### config.mk
export PLATFORM = ihp-sg13g2
export DESIGN_NAME = chacha_keystream_serializer
export DESIGN_NICKNAME = d
export VERILOG_FILES = /design/src/rtl/chacha_keystream_serializer.sv
export SDC_FILE = /design/constraint.sdc
export NUM_CORES = 2
export LEC_CHECK = 0
export ABC_AREA = 1
export BUFFER_PORTS_ARGS = -buffer_cell sg13g2_buf_2
export CORE_MARGIN = 22
export CORE_UTILIZATION = 50
export DETAILED_ROUTE_END_ITERATION = 8
export PLACE_DENSITY_LB_ADDON = 0.15
export SLEW_MARGIN = 25
export SYNTH_ARGS = -nofsm -noshare
export SYNTH_HDL_FRONTEND = slang
export SYNTH_SLANG_ARGS = --single-unit
### constraint.sdc
create_clock -name clk_i -period 3.5 [get_ports clk_i]
set_input_delay 0.7 -clock clk_i [delete_from_list [all_inputs] [get_ports clk_i]]
set_output_delay 0.7 -clock clk_i [all_outputs]
set_load 0.02 [all_outputs]
### src/rtl/chacha_keystream_serializer.sv
// rtl/chacha_keystream_serializer.sv - ChaCha block adder and keystream chunk serializer
//
// Adds the core's initial state and post-round state word-wise (mod 2^WORD_BITS)
// and streams the keystream as OUT_BITS chunks over a valid/ready interface.
// Back-to-back blocks are accepted on the final chunk's transfer, so a stream of
// blocks runs without bubbles.
//
// Ports:
//   clk_i            clock
//   rst_ni           asynchronous reset, active-low
//   flush_i          synchronous abort of the block in flight
//   in_valid_i       block pair valid
//   in_ready_o       block pair accepted when in_valid_i && in_ready_o
//   initial_block_i  initial state, word i at [i*WORD_BITS +: WORD_BITS]
//   final_block_i    post-round state, same layout
//   ks_valid_o       keystream chunk valid
//   ks_ready_i       downstream ready
//   ks_data_o        keystream chunk
//   ks_last_o        final chunk of a block
//   busy_o           a block is held
module chacha_keystream_serializer #(
  parameter int WORDS         = 16,
  parameter int WORD_BITS     = 32,
  parameter int OUT_BITS      = 8,
  parameter bit LITTLE_ENDIAN = 1'b1
) (
  input  logic                       clk_i,
  input  logic                       rst_ni,
  input  logic                       flush_i,
  input  logic                       in_valid_i,
  output logic                       in_ready_o,
  input  logic [WORDS*WORD_BITS-1:0] initial_block_i,
  input  logic [WORDS*WORD_BITS-1:0] final_block_i,
  output logic                       ks_valid_o,
  input  logic                       ks_ready_i,
  output logic [OUT_BITS-1:0]        ks_data_o,
  output logic                       ks_last_o,
  output logic                       busy_o
);

  localparam int BLOCK_BITS = WORDS * WORD_BITS;
  localparam int CHUNKS     = WORD_BITS / OUT_BITS;
  localparam int CW         = (CHUNKS > 1) ? $clog2(CHUNKS) : 1;
  localparam int WW         = $clog2(WORDS);

  localparam logic [0:0] S_IDLE = 1'b0;
  localparam logic [0:0] S_EMIT = 1'b1;

  logic [0:0]            state_q;
  logic [BLOCK_BITS-1:0] init_q;
  logic [BLOCK_BITS-1:0] final_q;
  logic [WORD_BITS-1:0]  word_q;
  logic [WW-1:0]         word_cnt_q;
  logic [CW-1:0]         chunk_cnt_q;

  logic                  emit;
  logic                  last_chunk;
  logic                  last_word;
  logic                  xfer;
  logic                  accept;
  logic [WORD_BITS-1:0]  first_sum;
  logic [WORD_BITS-1:0]  next_sum;
  logic [WORD_BITS-1:0]  chunk_sh;
  logic [BLOCK_BITS-1:0] init_sh;
  logic [BLOCK_BITS-1:0] final_sh;
  logic [31:0]           next_idx;
  logic [31:0]           chunk_idx;

  assign emit       = (state_q == S_EMIT);
  assign last_chunk = (chunk_cnt_q == CW'(CHUNKS - 1));
  assign last_word  = (word_cnt_q == WW'(WORDS - 1));

  assign ks_valid_o = emit;
  assign busy_o     = emit;
  assign ks_last_o  = emit && last_word && last_chunk;
  assign xfer       = emit && ks_ready_i;

  // Ready in IDLE, or on the transfer of a block's final chunk so the next
  // block follows without a gap. Flush always blocks acceptance.
  assign in_ready_o = !flush_i && (!emit || (ks_ready_i && last_word && last_chunk));
  assign accept     = in_valid_i && in_ready_o;

  // Word 0 is summed straight from the inputs so the first chunk is ready one
  // cycle after the accept edge.
  assign first_sum = initial_block_i[WORD_BITS-1:0] + final_block_i[WORD_BITS-1:0];

  always_comb begin
    next_idx  = 32'(word_cnt_q) + 32'd1;
    init_sh   = init_q >> (next_idx * WORD_BITS);
    final_sh  = final_q >> (next_idx * WORD_BITS);
    next_sum  = init_sh[WORD_BITS-1:0] + final_sh[WORD_BITS-1:0];
    chunk_idx = LITTLE_ENDIAN ? 32'(chunk_cnt_q) : (32'(CHUNKS - 1) - 32'(chunk_cnt_q));
    chunk_sh  = word_q >> (chunk_idx * OUT_BITS);
  end

  assign ks_data_o = emit ? chunk_sh[OUT_BITS-1:0] : '0;

  always_ff @(posedge clk_i or negedge rst_ni) begin
    if (!rst_ni) begin
      state_q     <= S_IDLE;
      init_q      <= '0;
      final_q     <= '0;
      word_q      <= '0;
      word_cnt_q  <= '0;
      chunk_cnt_q <= '0;
    end else if (flush_i) begin
      // A chunk handshaking in this cycle is treated as delivered; the rest
      // of the block is dropped.
      state_q     <= S_IDLE;
      word_cnt_q  <= '0;
      chunk_cnt_q <= '0;
    end else if (accept) begin
      state_q     <= S_EMIT;
      init_q      <= initial_block_i;
      final_q     <= final_block_i;
      word_q      <= first_sum;
      word_cnt_q  <= '0;
      chunk_cnt_q <= '0;
    end else if (xfer) begin
      if (!last_chunk) begin
        chunk_cnt_q <= chunk_cnt_q + CW'(1);
      end else if (!last_word) begin
        chunk_cnt_q <= '0;
        word_cnt_q  <= word_cnt_q + WW'(1);
        word_q      <= next_sum;
      end else begin
        state_q     <= S_IDLE;
        word_cnt_q  <= '0;
        chunk_cnt_q <= '0;
      end
    end
  end

endmodule

# Word level (Yosys, flattened, before mapping)
# Index checks and enable logic that the tools add are counted.
[totals]
reg_bits = 1063
output_inout_bits = 12
[classes]
addsub = 5
eq_ne = 3
n_shift = 3
muxes = 19
bitwise_logic = 1
reduce_logical = 19
[ops]
columns = ["cell", "n"]
rows = [
  ["$shr A512 B10 Y32", 2],
  ["$mux W32", 4],
  ["$add A32 B32 Y32", 2],
  ["$shr A32 B5 Y8", 1],
  ["$mux W4", 5],
  ["$reduce_bool A3 Y1", 3],
  ["$mux W2", 4],
  ["$mux W8", 1],
  ["$logic_and A1 B1 Y1", 7],
  ["$add A4 B1 Y5 const B", 1],
  ["$mux W1", 5],
  ["$add A4 B1 Y4 const B", 1],
  ["$eq A4 B4 Y1 const B", 1],
  ["$reduce_and A2 Y1", 2],
  ["$reduce_and A4 Y1", 1],
  ["$reduce_bool A2 Y1", 2],
  ["$reduce_and A3 Y1", 1],
  ["$add A2 B1 Y2 const B", 1],
  ["$eq A2 B2 Y1 const B", 1],
  ["$logic_not A1 Y1", 2],
  ["$ne A2 B1 Y1 const B", 1],
  ["$logic_or A1 B1 Y1", 1],
  ["$not A1 Y1", 1],
]

# Depth between registers and ports, before layout
[depth]
ltp_word = 8
mapped_depth = 47
depth_no_buf = 44

# Worst setup path after synthesis
# Ideal clock, no wire load.
[synth_timing]
kind = "input-to-reg"
start = "input final_block_i[1]"
end = "register word_q[31]"
setup_time_ns = 0.121
t_arrival_ns = 3.539
path_slack_ns = -0.160
cell_stages = 42
path_buffers = 1
path_cell_list = "xor2_1 inv_1 o21ai_1 nand2_1 nand2_1 o21ai_1 a21oi_1 nand2_1 nand2_1 inv_1 a21o_1 buf_2 nor2_1 nor2_1 o21ai_1 nand2_1 nand2b_1 nand3b_1 [6 not listed] nand2_1 nand3_1 nand2_1 nand3_1 nand2_1 nand3_1 nand2_1 nand3_1 nand2_1 nand3_1 nand2_1 nand3_1 nand2_1 nand3_1 nand2_1 nor2_1 nor2_1 a21oi_2"
[synth_via]
elab_chain_cells = 2
[synth_rtl]
columns = ["element", "line_no", "text"]
rows = [
  ["from (decl)", "33", "input logic [WORDS*WORD_BITS-1:0] final_block_i,"],
  ["$add A32 B32 Y32", "85", "assign first_sum = initial_block_i[WORD_BITS-1:0] + final_block_i[WORD_BITS-1:0];"],
  ["$mux W32", "112", "end else if (accept) begin"],
  ["to (signal assigned)", "116", "word_q <= first_sum;"],
  ["to (signal assigned)", "125", "word_q <= next_sum;"],
  ["to (decl)", "52", "logic [WORD_BITS-1:0] word_q;"],
]
# No other way between the ends.
# A chain may end at the register's enable or synchronous reset.

# Worst setup path in the final report
[layout_timing]
start = "register word_cnt_q[1]"
end = "register word_q[31]"
[layout_via]
elab_chain_cells = 8
elab_cells_between_ends = 18
[layout_rtl]
columns = ["element", "line_no", "text"]
rows = [
  ["from (decl)", "53", "logic [WW-1:0] word_cnt_q;"],
  ["from (signal assigned)", "124", "word_cnt_q <= word_cnt_q + WW'(1);"],
  ["parallel branches: the longest is 8 deep, another holds $add A32 B32 Y32", "n/a", ""],
]
# Parallel ways; which one is timed is not known. The select of a mux whose other input is x is not followed.

==> results by stage <==
Status:
- The run finished, with violations left.
- The final reports fail on fanout limit, setup timing.

Route:
- The routed length on Metal2 is 119000 um.
- The detailed-route wire length is around 250000 um.
- After detailed routing, the number of remaining DRC violations is 0.
- The first detailed-routing pass took 5 iterations.
- Wire segments on Metal3 add up to roughly 120000 um in the final route.
- The post-detailed-route via-to-cell ratio is between 6 and 7.
- The total length of routed Metal4 wires is 10200 um.
- The number of vias in the routed layout is between 30000 and 40000.
- The number of violations reported at the end of detailed-routing iteration 0 is 2505.
- The remaining antenna violation count after routing is 0.
- The per-cell routed wire length is 42.4 um.

Yosys:
- The average instance in the mapped netlist occupies 21.2 um^2.
- For this run, the number of Yosys warnings is 1.
- The portion of the post-synthesis area used by sequential elements is 0.572.
- The dominant register cell in the synthesized netlist is sg13g2_dfrbpq_1.
- In the synthesized netlist, the number of instances is 4051.
- The number of nets in the synthesized netlist is 5080.
- The flop and latch count out of synthesis is 1000.
- The synthesized netlist occupies a cell area of 85700 um^2.
- The synthesized netlist contains 32 unique library cells.

Global routing:
- The number of antenna violations at the first check in global routing is 3.
- The global-route wire length before repair is 348000 um.
- The via count of the first global-routing pass came to around 40000.
- The total grt overflow is 0.
- Entering global routing, the biggest net connects 17 pins.
- Across every metal layer, demand over resource in global routing totals 0.149.

Placed design:
- The pre-CTS setup slack is -0.617 ns.
- The HPWL after detailed placement is 209000 um.
- At the end of routability-driven placement, the weighted congestion stood at 0.627.
- Input and output buffers added on the ports amount to approximately 1000.
- Counting tap cells, the placed design contains a total of ~5700 instances.

Cells and area:
- From synthesis to final layout, the design area changed by 25.8%.
- The final instance count without filler cells is 5912.
- The share of post-route cells with drive strength above 1 is 0.236.
- The number of antenna diodes in the final layout is 0.
- After the last flow step, the layout net total stands at between 6000 and 7000.

Timing:
- Setup violations remaining at the end of the flow were counted as 10.
- After routing, the total negative slack on setup checks comes to -3.31 ns.
- Across the routed clock network, the largest skew measured is 0.0111 ns.
- The setup slack after layout is -0.572 ns.
- The actual transition at the worst max-transition pin is 0.521 ns.
- The final number of max-transition violations is 0.
- Setup repair after global routing could not meet its margin everywhere.
- Static timing analysis puts the maximum clock frequency at roughly 250 MHz.
- The tightest hold path in the finished design has a slack of 0.296 ns.
- The remaining max-slew budget at the tightest pin is 0.792.
- The total count of hold-check failures in the final report is 0.
- The max-fanout violation count is 1.
- In the finished design, the share of the clock period the worst path needs comes to 1.16.
- The minimum period implied by the final worst setup slack is 4.07 ns.

Clock network:
- The cell chosen for the clock root is sg13g2_buf_16.
- The clock transition at the registers of the reported paths is 0.02 ns.
- The maximum clock path buffer count is 4.
- The total clock sinks is 1000.
- The quantity of hold-fixing buffers added after cts is 0.
- The maximum level of the CTS H-tree is 5.
- In this run, CTS created clock tree buffers numbering approximately 170.
- The CTS tree is built.
- The clock latency reported for the late side of the worst-skew pair is 0.41 ns.

Min path:
- The worst hold-check path type is reg -> reg.

Critical path:
- The kind of cell with the highest combined delay along the critical path is simple AND/OR/NAND/NOR gates.
- The library cell appearing most often on the critical path is sg13g2_nand2_2.
- Data arrives at the worst endpoint at 4.35 ns.
- The element type at the critical path start is a register.
- The slowest stage of the critical path belongs to the cell sg13g2_dfrbpq_2.
- The worst path required time is 3.78 ns.
- In this design, the stage delay of the slowest critical-path cell is 0.20 ns.
- The count of buffer and inverter cells on the critical path is 3.
- Of all nets on the critical path, the largest fanout is 5.
- The kind of critical path is reg -> reg.
- STA classifies the critical path endpoint as a register.

Floorplanning:
- The floorplan step set the die width to 458 um.
- Pin placement for this block handled 1041 I/O pins.
- The total number of tap cells is 0.
- The height of the die is 458 um.
- The number of rows created at floorplan is 109.
- The floorplan step defined a die boundary enclosing between 200000 and 250000 um^2.
- The initial cell density of the core is 0.503.
- The core area is 170000 um^2.

Pwr:
- Across the VDD grid, the largest voltage drop is 6.88 mV.
- The power consumption is 33.8 mW.
- The leakage power is 4790 nW.
- The ratio of total power to cell area is 313 nW/um^2.

Job:
- The count of max-cap constraint violations is 0.
metrics by stage:
stage / area [um^2] / util
after floorplan: 85700 / -
after global placement: 99300 / 0.583
after detailed placement: 99300 / 0.583
after CTS: 108000 / 0.631
after global routing: 108000 / 0.633
final: 108000 / 0.633
cells in the mapped netlist, drive strengths merged (9+ instances only):
cell type | count | area (um^2)
a21o | 21 | 267
a21oi | 225 | 2050
a221oi | 70 | 1020
a22oi | 326 | 3540
and2 | 33 | 299
buf | 307 | 3140
dfrbpq | 1000 | 49000
inv | 111 | 640
mux2 | 948 | 17200
nand2 | 448 | 3360
nand3 | 212 | 1920
nand3b | 34 | 432
nand4 | 43 | 468
nor2 | 118 | 875
nor2b | 36 | 327
o21ai | 65 | 590
or2 | 23 | 209
xnor2 | 9 | 131
xor2 | 9 | 131
power by group:
group | total, mW | switching, mW | internal [mW]
clock | 11.0 | 3.60 | 7.36
sequential | 18.9 | 0.899 | 18.0
combinational | 3.87 | 1.70 | 2.17
total | 33.8 | 6.20 | 27.5
per-layer routing:
metal,up-vias,track usage,part of all wire
Metal1,19100,-,-
Metal2,18700,0.336,0.47
Metal3,1102,0.263,0.49
Metal4,16,0.00507,0.041
Metal5,-,0,0.00038
path summary, 6_finish.rpt:
check,from,to,slack [ns],depth (start not counted)
max,word_cnt_q[1],word_q[31],-0.57,45
min,final_q[160],final_q[160],0.30,2
max reg2reg,word_cnt_q[1],word_q[31],-0.57,45
min reg2reg,final_q[160],final_q[160],0.30,2
max in group asynchronous,rst_ni,final_q[483],1.82,6
min in group asynchronous,rst_ni,final_q[121],0.77,2
worst min-delay path, cell delays in order (launching register included):
cell             delay [ns]
sg13g2_dfrbpq_1        0.18
sg13g2_inv_1           0.03
sg13g2_a21oi_1         0.05
state kept, by name, indices dropped and copies added (netlist names):
name and flops:
final_q 480, word_q 32, busy_o 1, chunk_cnt_q 2, word_cnt_q 4, init_q 481
final cells by class:
type	count	area (um^2)
clock buffers	177	8030
fillers	8166	62600
inverters	111	640
multi-input cells	2633	33000
flip-flops and latches	1000	49000
repair buffers	1991	17200
cells in the final DEF (no fill, tap or decap), drive strengths merged:
cell and instances:
mux2 948, nand2 448, nor2b 36, o21ai 65, nand3 212, nor3 6, a21o 21, a22oi 326
nand4 43, and2 33, a21oi 225, nand3b 34, xor2 9, a221oi 70, buf 2168, inv 111
or2 23, dfrbpq 1000, xnor2 9, nor2 118, nand2b 7
repair_timing:
item                                    4_1_cts  5_1_grt
gates cloned                                  0        0
resized for setup                            12       34
endpoints found under the hold margin         0        0
pin swaps                                     4       25
endpoints found under the setup margin       12       15
setup buffers                                29       25
logic make-up (layout without fill, tap and decap cells):
group | after synthesis | in the layout | share of synthesized area
and+or+nand+nor | 960 | 960 | 0.0934
AOI/OAI and AO/OA | 707 | 707 | 0.0870
muxes | 948 | 948 | 0.201
buffers and inverters | 418 | 2279 | 0.0442
xor gates and xnor gates | 18 | 18 | 0.00305
DFF | 1000 | 1000 | 0.572
Power figures use the tool's default switching activity.
